--- src/rtl/pll_speed_seq_pkg.sv ---
// Shared types and constants for the PLL speed sequencer: FSM states, pll_cfg word
// addresses and the default fractional-divider words.
package pll_speed_pkg;

    typedef enum logic [3:0] {
        IDLE,
        W_MODE,
        GAP_A,
        W_FRAC,
        GAP_B,
        W_START,
        LOCK_LO,
        LOCK_HI,
        FIN
    } seq_state_t;

    localparam logic [5:0] ADDR_MODE  = 6'd0;
    localparam logic [5:0] ADDR_START = 6'd2;
    localparam logic [5:0] ADDR_FRAC  = 6'd7;

    localparam logic [31:0] FRAC_NATIVE_DEF = 32'd3639383488;
    localparam logic [31:0] FRAC_UNDER_DEF  = 32'd3262113561;

endpackage

--- src/rtl/pll_speed_seq_if.sv ---
// Avalon-MM write-only management port between the speed sequencer and pll_cfg.
interface pll_speed_seq_if;

    logic        mgmt_write;
    logic [5:0]  mgmt_address;
    logic [31:0] mgmt_writedata;
    logic        mgmt_waitrequest;

    modport master (
        output mgmt_write,
        output mgmt_address,
        output mgmt_writedata,
        input  mgmt_waitrequest
    );

    modport slave (
        input  mgmt_write,
        input  mgmt_address,
        input  mgmt_writedata,
        output mgmt_waitrequest
    );

endinterface

--- src/rtl/pll_speed_seq_req_filter.sv ---
// Two-flop synchroniser plus debounce: filt_val follows the input only after
// FILT_CYCLES consecutive synchronised samples that disagree with it.
module pll_req_filter #(
    parameter int FILT_CYCLES = 16
) (
    input  logic clk,
    input  logic reset,
    input  logic async_in,
    output logic filt_val
);

    localparam int CW = $clog2(FILT_CYCLES + 1);

    logic          sync1_reg;
    logic          sync2_reg;
    logic          filt_reg;
    logic [CW-1:0] cnt_reg;

    always_ff @(posedge clk) begin
        if (!reset) begin
            sync1_reg <= 1'b0;
            sync2_reg <= 1'b0;
            filt_reg  <= 1'b0;
            cnt_reg   <= '0;
        end else begin
            sync1_reg <= async_in;
            sync2_reg <= sync1_reg;
            // Any sample agreeing with the current value restarts the run.
            if (sync2_reg == filt_reg) begin
                cnt_reg <= '0;
            end else if (cnt_reg >= CW'(FILT_CYCLES - 1)) begin
                filt_reg <= sync2_reg;
                cnt_reg  <= '0;
            end else begin
                cnt_reg <= cnt_reg + 1'b1;
            end
        end
    end

    assign filt_val = filt_reg;

endmodule

--- src/rtl/pll_speed_seq.sv ---
// Game-speed PLL retune sequencer: writes mode, fraction, start to pll_cfg on a request change.
// Define PLL_SPEED_LOCKWAIT_EN to add the lock-loss/re-lock wait and lock_err reporting.
module pll_speed_seq
    import pll_speed_pkg::*;
#(
    parameter logic [31:0] FRAC_NATIVE  = FRAC_NATIVE_DEF,
    parameter logic [31:0] FRAC_UNDER   = FRAC_UNDER_DEF,
    parameter int          FILT_CYCLES  = 16,
    parameter int          GAP_CYCLES   = 3,
    parameter int          LOCK_TIMEOUT = 1048576
) (
    input  logic            clk,
    input  logic            reset,
    input  logic            underclock_req,
    input  logic            pll_locked,
    pll_speed_seq_if.master mgmt,
    output logic            applied,
    output logic            busy,
    output logic            done,
    output logic            lock_err
);

    localparam int GW = $clog2(GAP_CYCLES + 1);

    seq_state_t    state_reg, state_next;
    logic          target_reg, target_next;
    logic [GW-1:0] gap_cnt_reg, gap_cnt_next;
    logic          gap_done;

    logic          write_reg, write_next;
    logic [5:0]    addr_reg, addr_next;
    logic [31:0]   data_reg, data_next;
    logic          applied_reg, applied_next;
    logic          busy_reg, busy_next;
    logic          done_reg, done_next;

    logic          filt_val;
    logic          lo_go;
    logic          hi_go;
    logic          run_err;
    logic          lock_err_reg;
    logic          fin_exit;

    pll_req_filter #(
        .FILT_CYCLES (FILT_CYCLES)
    ) u_req_filter (
        .clk      (clk),
        .reset    (reset),
        .async_in (underclock_req),
        .filt_val (filt_val)
    );

`ifdef PLL_SPEED_LOCKWAIT_EN
    localparam seq_state_t POST_START = LOCK_LO;
    localparam int         TW         = $clog2(LOCK_TIMEOUT + 1);

    logic [1:0]    lock_sync_reg;
    logic [TW-1:0] tmo_cnt_reg;
    logic          tmo_done;
    logic          err_run_reg;

    assign tmo_done = tmo_cnt_reg >= TW'(LOCK_TIMEOUT - 1);
    // A missed lock drop is tolerated; only a failure to re-lock is an error.
    assign lo_go    = !lock_sync_reg[1] || tmo_done;
    assign hi_go    = lock_sync_reg[1] || tmo_done;
    assign run_err  = err_run_reg;

    always_ff @(posedge clk) begin
        if (!reset) begin
            lock_sync_reg <= 2'b00;
            tmo_cnt_reg   <= '0;
            err_run_reg   <= 1'b0;
            lock_err_reg  <= 1'b0;
        end else begin
            lock_sync_reg <= {lock_sync_reg[0], pll_locked};
            if (state_next != state_reg) begin
                tmo_cnt_reg <= '0;
            end else if (!tmo_done) begin
                tmo_cnt_reg <= tmo_cnt_reg + 1'b1;
            end
            if (state_reg == IDLE && state_next == W_MODE) begin
                err_run_reg <= 1'b0;
            end else if (state_reg == LOCK_HI && state_next == FIN && !lock_sync_reg[1]) begin
                err_run_reg  <= 1'b1;
                lock_err_reg <= 1'b1;
            end
        end
    end
`else
    localparam seq_state_t POST_START = FIN;

    logic lock_unused;

    assign lock_unused  = pll_locked;
    assign lo_go        = 1'b1;
    assign hi_go        = 1'b1;
    assign run_err      = 1'b0;
    assign lock_err_reg = 1'b0;
`endif

    assign gap_done = gap_cnt_reg >= GW'(GAP_CYCLES - 1);
    assign fin_exit = (state_reg == FIN) && (state_next == IDLE);

    always_ff @(posedge clk) begin
        if (!reset) begin
            state_reg   <= IDLE;
            target_reg  <= 1'b0;
            gap_cnt_reg <= '0;
            write_reg   <= 1'b0;
            addr_reg    <= '0;
            data_reg    <= '0;
            applied_reg <= 1'b0;
            busy_reg    <= 1'b0;
            done_reg    <= 1'b0;
        end else begin
            state_reg   <= state_next;
            target_reg  <= target_next;
            gap_cnt_reg <= gap_cnt_next;
            write_reg   <= write_next;
            addr_reg    <= addr_next;
            data_reg    <= data_next;
            applied_reg <= applied_next;
            busy_reg    <= busy_next;
            done_reg    <= done_next;
        end
    end

    always_comb begin
        state_next  = state_reg;
        target_next = target_reg;
        case (state_reg)
            IDLE: begin
                if (filt_val != applied_reg) begin
                    state_next  = W_MODE;
                    target_next = filt_val;
                end
            end
            W_MODE:  if (!mgmt.mgmt_waitrequest) state_next = GAP_A;
            GAP_A:   if (gap_done) state_next = W_FRAC;
            W_FRAC:  if (!mgmt.mgmt_waitrequest) state_next = GAP_B;
            GAP_B:   if (gap_done) state_next = W_START;
            W_START: if (!mgmt.mgmt_waitrequest) state_next = POST_START;
            LOCK_LO: if (gap_done && lo_go) state_next = LOCK_HI;
            LOCK_HI: if (hi_go) state_next = FIN;
            // FIN only carries the post-write gap when it directly follows W_START.
            FIN:     if (POST_START != FIN || gap_done) state_next = IDLE;
            default: state_next = IDLE;
        endcase

        gap_cnt_next = gap_cnt_reg;
        if (state_next != state_reg) begin
            gap_cnt_next = '0;
        end else if (!gap_done) begin
            gap_cnt_next = gap_cnt_reg + 1'b1;
        end
    end

    always_comb begin
        write_next = 1'b0;
        addr_next  = addr_reg;
        data_next  = data_reg;
        case (state_next)
            W_MODE: begin
                write_next = 1'b1;
                addr_next  = ADDR_MODE;
                data_next  = 32'd0;
            end
            W_FRAC: begin
                write_next = 1'b1;
                addr_next  = ADDR_FRAC;
                data_next  = target_reg ? FRAC_UNDER : FRAC_NATIVE;
            end
            W_START: begin
                write_next = 1'b1;
                addr_next  = ADDR_START;
                data_next  = 32'd0;
            end
            default: ;
        endcase
        busy_next    = (state_next != IDLE);
        done_next    = fin_exit && !run_err;
        applied_next = fin_exit ? target_reg : applied_reg;
    end

    assign mgmt.mgmt_write     = write_reg;
    assign mgmt.mgmt_address   = addr_reg;
    assign mgmt.mgmt_writedata = data_reg;
    assign applied             = applied_reg;
    assign busy                = busy_reg;
    assign done                = done_reg;
    assign lock_err            = lock_err_reg;

endmodule

--- src/flat_wrapper.sv ---
// flat-port wrapper written by rule: the top's interface ports become plain ports
module pll_speed_seq_flat import pll_speed_pkg::*;
#(
    parameter logic [31:0] FRAC_NATIVE  = FRAC_NATIVE_DEF,
    parameter logic [31:0] FRAC_UNDER   = FRAC_UNDER_DEF,
    parameter int          FILT_CYCLES  = 16,
    parameter int          GAP_CYCLES   = 3,
    parameter int          LOCK_TIMEOUT = 1048576
)
  (clk, reset, underclock_req, pll_locked, applied, busy, done, lock_err, mgmt_mgmt_write, mgmt_mgmt_address, mgmt_mgmt_writedata, mgmt_mgmt_waitrequest);
  pll_speed_seq_if mgmt_i ();
  input  logic clk;
  input  logic reset;
  input  logic underclock_req;
  input  logic pll_locked;
  output logic applied;
  output logic busy;
  output logic done;
  output logic lock_err;
  output wire logic [$bits(mgmt_i.mgmt_write)-1:0] mgmt_mgmt_write;
  output wire logic [$bits(mgmt_i.mgmt_address)-1:0] mgmt_mgmt_address;
  output wire logic [$bits(mgmt_i.mgmt_writedata)-1:0] mgmt_mgmt_writedata;
  input wire logic [$bits(mgmt_i.mgmt_waitrequest)-1:0] mgmt_mgmt_waitrequest;
  assign mgmt_mgmt_write = mgmt_i.mgmt_write;
  assign mgmt_mgmt_address = mgmt_i.mgmt_address;
  assign mgmt_mgmt_writedata = mgmt_i.mgmt_writedata;
  assign mgmt_i.mgmt_waitrequest = mgmt_mgmt_waitrequest;
  pll_speed_seq #(.FRAC_NATIVE(FRAC_NATIVE), .FRAC_UNDER(FRAC_UNDER), .FILT_CYCLES(FILT_CYCLES), .GAP_CYCLES(GAP_CYCLES), .LOCK_TIMEOUT(LOCK_TIMEOUT)) u_core (.clk(clk), .reset(reset), .underclock_req(underclock_req), .pll_locked(pll_locked), .mgmt(mgmt_i), .applied(applied), .busy(busy), .done(done), .lock_err(lock_err));
endmodule
--- config.mk ---
export PLATFORM = ihp-sg13g2
export DESIGN_NAME = pll_speed_seq_flat
export DESIGN_NICKNAME = d
export VERILOG_FILES = /design/src/rtl/pll_speed_seq_pkg.sv /design/src/rtl/pll_speed_seq_if.sv /design/src/rtl/pll_speed_seq_req_filter.sv /design/src/rtl/pll_speed_seq.sv /design/src/flat_wrapper.sv
export SDC_FILE = /design/constraint.sdc
export NUM_CORES = 1
export LEC_CHECK = 0
export BUFFER_PORTS_ARGS = -buffer_cell sg13g2_buf_1
export CAP_MARGIN = 30
export CORE_UTILIZATION = 52
export DETAILED_ROUTE_END_ITERATION = 10
export PLACE_DENSITY_LB_ADDON = 0.3
export SYNTH_ARGS = -nofsm -noshare
export SYNTH_HDL_FRONTEND = slang
export SYNTH_SLANG_ARGS = --single-unit
--- constraint.sdc ---
create_clock -name clk -period 1.35 [get_ports clk]
set_input_delay 0.135 -clock clk [delete_from_list [all_inputs] [get_ports clk]]
set_output_delay 0.135 -clock clk [all_outputs]
set_load 0.05 [all_outputs]
==> results of run 1 <==
-- routing by layer --
| layer | GRT usage, % | up-vias |
|---|---|---|
| Metal1 | - | 574 |
| Metal2 | 13.2 | 428 |
| Metal3 | 9.75 | 2 |
| Metal4 | 0 | 0 |
| Metal5 | 0 | - |
-- layout make-up --
class                      count  area (sq um)
timing repair buffer          44           321
sequential                    23          1130
fill                         253          1690
clock inverter                 1          5.44
clock buffer                   5          45.4
tie                           36           261
multi-input combinational     96           936
inverter                       4          21.8
-- synthesized netlist by cell type (2+ instances only) --
cell | n | area share, %
buf_2 | 2 | 0.73
nor2_1 | 7 | 2.0
buf_1 | 37 | 11
or2_1 | 3 | 1.1
nor2b_1 | 13 | 4.7
nand3_1 | 5 | 1.8
buf_16 | 2 | 3.6
a21oi_1 | 7 | 2.5
mux2_1 | 2 | 1.5
inv_1 | 4 | 0.87
nand4_1 | 2 | 0.87
or2_2 | 2 | 0.87
xor2_1 | 3 | 1.7
o21ai_1 | 7 | 2.5
a21o_1 | 5 | 2.5
nand2b_1 | 5 | 1.8
and2_1 | 11 | 4.0
nand2_1 | 14 | 4.1
a22oi_1 | 4 | 1.7
dfrbpq_1 | 23 | 45
-- layout by cell type, fill, tap and decap left out, drive strengths merged, types with 3 or more instances in the layout --
master / instances
o21ai: 7
a21oi: 7
nand2: 14
nor2b: 13
nand3: 5
tielo: 13
a22oi: 4
dfrbpq: 23
nand2b: 5
xor2: 3
tiehi: 23
buf: 49
or2: 5
nor2: 7
and2: 11
a21o: 5
inv: 5
-- critical path: stages (launching register included) --
cell	delay (ns)
dfrbpq_1	0.26
buf_2	0.15
nor2b_1	0.20
a21o_1	0.17
nand4_1	0.20
buf_1	0.12
o21ai_1	0.04
-- logic make-up (layout without fill, tap and decap cells) --
group | Yosys count | in the layout
flops | 23 | 23
other cells | 2 | 36
xor+xnor | 4 | 4
mux | 2 | 2
simple gates | 66 | 66
compound gates | 24 | 24
buf+inv | 46 | 54
-- timing repair --
| action | CTS | global route |
|---|---|---|
| setup endpoints to repair | 0 | 1 |
| setup buffers | 0 | 1 |
| hold buffers | 0 | 0 |
-- per-stage QoR --
| step | hold slack (ns) | area, sq um | setup WS (ns) |
|---|---|---|---|
| after floorplan | 0.226 | 2750 | 0.232 |
| after global placement | 0.252 | 2660 | 0.213 |
| after detailed placement | 0.259 | 2660 | 0.155 |
| after CTS | 0.0692 | 2710 | 0.127 |
| after global routing | 0.0558 | 2720 | -0.00822 |
| final | 0.0836 | 2720 | 0.104 |
-- power by group --
group          total, mW  switching (mW)  internal, mW
clock network      0.218           0.142        0.0765
registers          0.942         0.00851         0.934
logic              0.101          0.0741        0.0271
total               1.26           0.224          1.04
-- worst max-delay path by stage --
stage / slack (ns) / startpoint / to
2_1_floorplan: 0.23 / u_core.applied$_SDFFE_PN0P_ / u_core.mgmt.mgmt_writedata[25]$_SDFFE_PN0P_
3_3_place_gp: 0.21 / mgmt_mgmt_waitrequest / u_core.mgmt.mgmt_write$_SDFF_PN0_
3_5_place_dp: 0.16 / u_core.state_reg[0]$_SDFF_PN0_ / u_core.mgmt.mgmt_writedata[25]$_SDFFE_PN0P_
4_1_cts: 0.13 / u_core.state_reg[0]$_SDFF_PN0_ / u_core.mgmt.mgmt_writedata[25]$_SDFFE_PN0P_
5_1_grt: -0.008 / u_core.state_reg[0]$_SDFF_PN0_ / u_core.mgmt.mgmt_writedata[30]$_SDFFE_PN0P_
6_report: 0.10 / u_core.state_reg[0]$_SDFF_PN0_ / u_core.mgmt.mgmt_writedata[30]$_SDFFE_PN0P_
==> implementation parameters, run 1 <==
Parameter                              Value

Layout
  Nets    215
  Number of diodes added for antenna fixing    0
  Final core occ    61.6%
  Max FFs per register    5
  Layout Area Growth over Synthesis    8.71%
  Fraction of final layout cells sized beyond drive strength 1    4.78%
  Final instance count without filler cells    209

Critical path
  Nature of the critical path startpoint    flop
  Number of cells traversed by the worst register-to-register path    6
  FF-to-FF setup slack    0.10 ns
  Reg2reg end    u_core.mgmt.mgmt_writedata[30]$_SDFFE_PN0P_
  Reg2reg start    u_core.state_reg[0]$_SDFF_PN0_
  Maximum fanout along the worst path    7
  Arrival @ worst endpoint    1.33 ns
  Worst setup path category    reg -> reg
  Data required time of the critical path    1.43 ns
  Crit end category    flop

Power and ir drop
  Static Leak    113 nW
  Overall Power    1.26 mW
  Peak supply drop    3690 uV
  Total power per unit cell area    464 nW/um^2

Route
  Top routing layer used    Metal4
  Wl on Metal2    2070 um
  Amount of wire on Metal4 after detailed routing    5 um
  Initial DRC count    62
  Routed wire length per instance    20.0 um
  Number of antenna-violating nets in the routed design    0
  Final routed DRC violation total    0
  Detailed-route via count    1004
  Number of iterations in the first detailed-routing pass    4
  Vias per cell    4.80
  Final routed wirelength across all metal layers    4170 um
  Length of routed Metal3 wiring    2100 um

Floorplanning
  Total die area    10900 sq um
  Die extent in x    104 um
  Die height    104 um
  Core Area    4410 sq um
  Count of inserted tapcells    0
  Starting utilization of the core area    56.7%
  Number of core rows    17
  Boundary pin count    48

Hold path
  Number of stages on the worst hold path    2
  Class of the tightest hold or removal check    in -> reg
  Beginning of the worst hold path    underclock_req
  Endpoint, Worst Hold    u_core.u_req_filter.sync1_reg$_SDFF_PN0_

Synth
  Cells after Synth    167
  Post-synthesis sequential area ratio    45.1%
  Fraction of synthesized area in multiplexers    1.45%
  Post-synthesis simple-gate area fraction    23.7%
  Xor and xnor fraction of the mapped netlist area    2.32%
  Synth Cell Area    2500 sq um
  Fraction of the mapped netlist area in compound gates    9.94%
  Syn_area_per_cell    15.0 sq um
  Main combinational cell family by area after synthesis    simple AND/OR/NAND/NOR gates
  Synthesis warning total    1
  Unique masters post-synth    29
  FF+latch count, synth    23
  Dominant synthesized flop cell    dfrbpq_1

Global route
  First-pass GRT wire length    6700 um
  Via count of the first global-routing pass    1097
  Aggregate global routing overflow    0
  Antenna violations before repair    0
  Global-route total usage across every layer    5.63%
  Largest net degree at the start of global routing    9

Placed design
  Count of input and output buffers    34
  Detailed placer's ending HPWL    3490 um
  Final Wtd Congestion    0.559
  Number of placed cells counting well taps    202

Clock network
  CTS resizes    0
  Clock-pin slew of the registers on the worst-case setup and hold paths    0.08 ns
  Buffer type at the clock tree root    buf_2
  H-Tree Depth    2
  Clk sink count    23
  Skew-Pair Late Insertion Delay    0.20 ns
  Clock tree from TritonCTS    built
  Longest Clk Path Bufs    2
  Inserted Clock Buffers    5

Timing
  Post-route setup TNS    0 ns
  Number of max-fanout violations in the final report    0
  Slew @ Worst Pin    0.230 ns
  Achievable clock frequency    0.803 GHz
  Endpoints failing hold    0
  Final-report max-slew violation count    0
  Min cycle time layout    1.25 ns
  Period utilisation layout    92.3%
  Final setup vio count    0
  Max-slew headroom    90.8%
  Clock skew    0.0112 ns

Job
  Max capacitance violation total    0

Outcome
  Run status    finished, final reports clean
Power figures use the tool's default switching activity.
==> run 2: changes to the inputs <==
- CORE_UTILIZATION: 52 -> 47
- clock period: 1.35 -> 1 ns (I/O delays scaled with it)
==> implementation parameters, run 2 (synthesized netlist as in run 1, its figures left out) <==
Parameter                              Value

Layout
  Fraction of final layout cells sized beyond drive strength 1    9.88%
  Most frequent standard cell in the layout excluding fill and tap cells    buf_1
  Nets    248
  Summed area of non-filler cells in the final layout    3040 sq um
  Layout Area Growth over Synthesis    21.7%
  Most frequent cells in the layout    buf_1 (73), tiehi (23), dfrbpq_1 (18)
  Final instance count without filler cells    243
  Max FFs per register    5
  Number of diodes added for antenna fixing    0

Clock network
  CTS Hold Buffers Added    0
  Longest Clk Path Bufs    2
  H-Tree Depth    2
  Clk sink count    23
  Clock-pin slew of the registers on the worst-case setup and hold paths    0.04 ns
  Inserted Clock Buffers    5
  Buffer type at the clock tree root    buf_4
  Skew-Pair Late Insertion Delay    0.19 ns
  Clock tree from TritonCTS    built

Timing
  Endpoints failing hold    0
  Slew @ Worst Pin    0.228 ns
  Unrepaired setup endpoints after global routing    yes
  Final-report max-slew violation count    0
  Achievable clock frequency    0.939 GHz
  Worst path setup slack after routing    -0.0654 ns
  Max-slew headroom    90.9%
  Final setup vio count    9
  Number of max-fanout violations in the final report    0
  Period utilisation layout    107%
  Clock skew    0.00513 ns
  Min cycle time layout    1.07 ns

Placed design
  Final Wtd Congestion    0.515
  Post-DP Area    2880 sq um
  Detailed placer's ending HPWL    3590 um
  Count of input and output buffers    34
  Number of placed cells counting well taps    232

Route
  Routed wire length per instance    17.5 um
  Initial DRC count    48
  Number of iterations in the first detailed-routing pass    4
  Number of antenna-violating nets in the routed design    0
  Final routed DRC violation total    0
  Final routed wirelength across all metal layers    4250 um
  Vias per cell    4.66
  Detailed-route via count    1133

Global route
  Aggregate global routing overflow    0
  Global-route total usage across every layer    5.42%
  Via count of the first global-routing pass    1188
  Antenna violations before repair    0
  Largest net degree at the start of global routing    9
  First-pass GRT wire length    6980 um

Outcome
  Violations in the final reports    setup timing
  Run status    finished with violations

Floorplanning
  Boundary pin count    48
  Core Area    4930 sq um
  Total die area    11700 sq um
  Die height    108 um
  Die extent in x    108 um
  Number of core rows    18
  Starting utilization of the core area    50.7%
  Count of inserted tapcells    0

Power and ir drop
  Total power per unit cell area    599 nW/um^2
  Static Leak    128 nW
  Peak supply drop    5460 uV
  Overall Power    1.82 mW

Critical path
  Number of cells traversed by the worst register-to-register path    6
  Slowest cell on the critical path    dfrbpq_2
  Worst path top cell family by delay    simple AND/OR/NAND/NOR gates
  Nature of the critical path startpoint    flop
  Data required time of the critical path    1.06 ns
  Arrival @ worst endpoint    1.12 ns
  Crit end category    flop
  Maximum fanout along the worst path    6
  Buffer and inverter count on the worst path    1
  Series of cell instances along the critical path    nor2b_1, buf_1, or2_2, a21oi_1, and2_1, o21ai_1
  Number of stages on the worst setup path    6
  CP max stage delay    0.23 ns
  Worst setup path category    reg -> reg

Hold path
  Class of the tightest hold or removal check    in -> reg
  Number of stages on the worst hold path    2

Job
  Max capacitance violation total    0
[run 2: changes by cell type in the layout (fill, tap and decap cells not counted), moves of 2 or more]
cell,previous run,this run
buf_1,43,73
buf_4,0,5
dfrbpq_1,23,18
dfrbpq_2,0,5
buf_2,6,4
nor2b_1,13,11
nor2b_2,0,2
[run 2: layout make-up]
class / count / area, sq um
Fill cell: 280 / 1890
Timing Repair Buffer: 77 / 582
Clock buffer: 6 / 79.8
Tie cell: 36 / 261
Sequential cell: 23 / 1140
Inverter: 4 / 21.8
Multi-Input combinational cell: 96 / 956
Clock inverter: 1 / 5.44
[run 2: path summary, 6_finish.rpt]
check                                      startpoint  slack (ns)                                          end
max                    u_core.state_reg[0]$_SDFF_PN0_       -0.07  u_core.mgmt.mgmt_writedata[30]$_SDFFE_PN0P_
min                                    underclock_req        0.06     u_core.u_req_filter.sync1_reg$_SDFF_PN0_
max reg2reg            u_core.state_reg[0]$_SDFF_PN0_       -0.07  u_core.mgmt.mgmt_writedata[30]$_SDFFE_PN0P_
min reg2reg  u_core.u_req_filter.sync1_reg$_SDFF_PN0_        0.26     u_core.u_req_filter.sync2_reg$_SDFF_PN0_
[run 2: layer usage]
layer	global-route usage (%)	vias up	routed length, um
Metal4	0	0	46
Metal3	8.95	16	2120
Metal2	13.2	476	2080
Metal5	0	-	0
Metal1	-	641	-
[run 2: metrics by stage]
stage / util (%) / setup TNS (ns) / hold slack [ns] / setup WS (ns)
6_report: 61.7 / -0.289 / 0.0611 / -0.0654
2_1_floorplan: - / -0.236 / 0.191 / -0.0755
3_5_place_dp: 58.5 / -0.689 / 0.252 / -0.109
4_1_cts: 60.9 / -0.406 / 0.0551 / -0.0705
3_3_place_gp: 58.5 / -0.231 / 0.252 / -0.0509
5_1_grt: 61.7 / -0.963 / 0.0615 / -0.143
[run 2: report_power, final]
group | total (mW) | switching (mW) | internal, mW
logic | 0.158 | 0.108 | 0.0507
registers | 1.28 | 0.00968 | 1.27
clock network | 0.383 | 0.185 | 0.198
total | 1.82 | 0.302 | 1.52
[run 2: timing repair]
action,in CTS,in global routing
endpoints found under the setup margin,10,12
setup buffers,3,1
gates resized for setup,5,6
pin swaps,3,7
==> run 3: changes to the inputs <==
- CELL_PAD_IN_SITES_DETAIL_PLACEMENT: not set -> 0
- CELL_PAD_IN_SITES_GLOBAL_PLACEMENT: not set -> 1
- CORE_ASPECT_RATIO: not set -> 1.4
- CORE_MARGIN: not set -> 20
- CORE_UTILIZATION: 47 -> 36
==> implementation parameters, run 3 (synthesized netlist as in run 1, its figures left out) <==
Parameter                              Value

Clock network
  Longest Clk Path Bufs    2
  Clock tree from TritonCTS    built
  Skew-Pair Late Insertion Delay    0.19 ns
  Clock-pin slew of the registers on the worst-case setup and hold paths    0.05 ns
  H-Tree Depth    2
  Clk sink count    23
  Buffer type at the clock tree root    buf_4
  Inserted Clock Buffers    5

Layout
  Layout Area Growth over Synthesis    22.6%
  Fraction of final layout cells sized beyond drive strength 1    11.0%
  Fill cells    431
  Most frequent cells in the layout    buf_1 (71), tiehi (23), dfrbpq_1 (18)
  Most frequent standard cell in the layout excluding fill and tap cells    buf_1
  Area of the multi-input gates    949 sq um
  Area taken by flip-flops and latches    1140 sq um
  Nets    251
  Max FFs per register    5
  Number of diodes added for antenna fixing    0

Critical path
  Number of cells traversed by the worst register-to-register path    6
  CP max stage delay    0.21 ns
  Maximum fanout along the worst path    5
  Arrival @ worst endpoint    1.15 ns
  Reg2reg start    u_core.state_reg[1]$_SDFF_PN0_
  Crit end category    flop
  Slowest cell on the critical path    dfrbpq_2
  Series of cell instances along the critical path    or2_2, a22oi_1, buf_1, o21ai_1, or2_1, a221oi_1
  Nature of the critical path startpoint    flop
  Reg2reg end    u_core.gap_cnt_reg[0]$_SDFFE_PP0N_
  FF-to-FF setup slack    -0.1 ns
  Worst setup path category    reg -> reg
  Data required time of the critical path    1.05 ns

Power and ir drop
  Static Leak    229 nW
  Peak supply drop    3700 uV
  Total power per unit cell area    603 nW/um^2
  Logic gate share of total power    8.8%
  Fraction of power spent switching nets    17.7%
  Internal Dissipation    1.52 mW
  Clock power share    22.0%
  Sequential share of power    69.2%
  Switching power summed over all nets    0.326 mW

Route
  Final routed DRC violation total    0
  Initial DRC count    62
  Number of iterations in the first detailed-routing pass    3
  Vias per cell    4.48
  Routed wire length per instance    19.2 um
  Final routed wirelength across all metal layers    4730 um
  Number of antenna-violating nets in the routed design    0
  Detailed-route via count    1103

Global route
  First-pass GRT wire length    7370 um
  Via count of the first global-routing pass    1158
  Aggregate global routing overflow    0
  Largest net degree at the start of global routing    9
  Global-route total usage across every layer    4.37%
  Antenna violations before repair    0

Floorplanning
  Total die area    15300 sq um
  Die height    139 um
  Number of core rows    25
  Boundary pin count    48
  Core Area    6620 sq um
  Count of inserted tapcells    0
  Starting utilization of the core area    37.8%
  Die extent in x    110 um

Timing
  Achievable clock frequency    0.911 GHz
  Final-report max-slew violation count    0
  Min cycle time layout    1.10 ns
  Endpoints failing hold    0
  Final setup vio count    9
  Number of max-fanout violations in the final report    0
  Period utilisation layout    110%
  Hold WS    0.0557 ns
  Max-slew headroom    90.7%
  Post-route setup TNS    -0.595 ns
  Unrepaired setup endpoints after global routing    yes
  Clock skew    0.00537 ns
  Slew @ Worst Pin    0.234 ns
  Worst path setup slack after routing    -0.0981 ns

Hold path
  Beginning of the worst hold path    underclock_req
  Endpoint, Worst Hold    u_core.u_req_filter.sync1_reg$_SDFF_PN0_
  Number of stages on the worst hold path    2
  Class of the tightest hold or removal check    in -> reg

Placed design
  Count of input and output buffers    34
  Final Wtd Congestion    0.601
  Detailed placer's ending HPWL    3940 um

Outcome
  Violations in the final reports    setup timing
  Run status    finished with violations

Job
  Max capacitance violation total    0
-- run 3: changes by cell type in the layout (fill, tap and decap cells not counted), sizes merged --
cell  delta
buf      +3
-- run 3: worst max-delay path: cells and delay by family, from the launching register on --
kind	cells	cell delay, ns
AOI/OAI and AO/OA	3	0.35
and+or+nand+nor	2	0.28
DFF	1	0.21
buffers and inverters	1	0.12
-- run 3: worst max path at each step --
stage | slack (ns) | startpoint | end
global route | -0.18 | u_core.state_reg[2]$_SDFF_PN0_ | u_core.mgmt.mgmt_address[1]$_SDFFE_PN0P_
CTS | -0.09 | u_core.state_reg[1]$_SDFF_PN0_ | u_core.mgmt.mgmt_address[1]$_SDFFE_PN0P_
floorplan | -0.08 | u_core.state_reg[3]$_SDFF_PN0_ | u_core.mgmt.mgmt_writedata[25]$_SDFFE_PN0P_
finish | -0.1 | u_core.state_reg[1]$_SDFF_PN0_ | u_core.gap_cnt_reg[0]$_SDFFE_PP0N_
global placement | -0.06 | u_core.state_reg[0]$_SDFF_PN0_ | u_core.mgmt.mgmt_writedata[25]$_SDFFE_PN0P_
detailed placement | -0.13 | u_core.state_reg[0]$_SDFF_PN0_ | u_core.mgmt.mgmt_address[1]$_SDFFE_PN0P_
-- run 3: per-stage QoR --
stage | cell area, sq um | worst slack (ns) | util (%) | instances | power [mW]
finish | 3070 | -0.0981 | 46.3 | 246 | 1.85
global route | 3070 | -0.182 | 46.3 | 246 | 1.91
CTS | 3060 | -0.0896 | 46.1 | 246 | 1.86
detailed placement | 2930 | -0.129 | 44.3 | 236 | 1.45
global placement | 2930 | -0.0580 | 44.3 | 236 | 1.44
floorplan | 2750 | -0.0755 | - | 201 | 1.42
-- run 3: power by group through the flow --
stage / combinational, mW / clock, mW / sequential (mW)
2_1_floorplan: 0.125 / 0 / 1.30
3_3_place_gp: 0.152 / 0 / 1.29
3_5_place_dp: 0.155 / 0 / 1.29
4_1_cts: 0.158 / 0.426 / 1.28
5_1_grt: 0.176 / 0.455 / 1.28
6_report: 0.163 / 0.407 / 1.28
-- run 3: timing repair --
action | 4_1_cts | 5_1_grt
gates resized for setup | 6 | 4
setup buffers | 3 | 1
setup endpoints to repair | 10 | 10
endpoints found under the hold margin | 0 | 0
hold buffers | 0 | 0
pin swaps | 6 | 4
-- run 3: layout make-up --
| type | instances | share of cell area, % |
|---|---|---|
| clock buffer | 6 | 2.60 |
| clock inverter | 1 | 0.178 |
| inverter | 4 | 0.710 |
| multi-input combinational | 96 | 30.9 |
| sequential | 23 | 37.0 |
| tie | 36 | 8.52 |
| timing repair buffer | 80 | 20.0 |
-- run 3: routing by layer --
| metal | GRT usage, % | vias up | wire [um] |
|---|---|---|---|
| Metal2 | 11.1 | 449 | 2560 |
| Metal4 | 0 | 0 | 39 |
| Metal3 | 6.88 | 6 | 2130 |
| Metal5 | 0 | - | 0 |
| Metal1 | - | 648 | - |
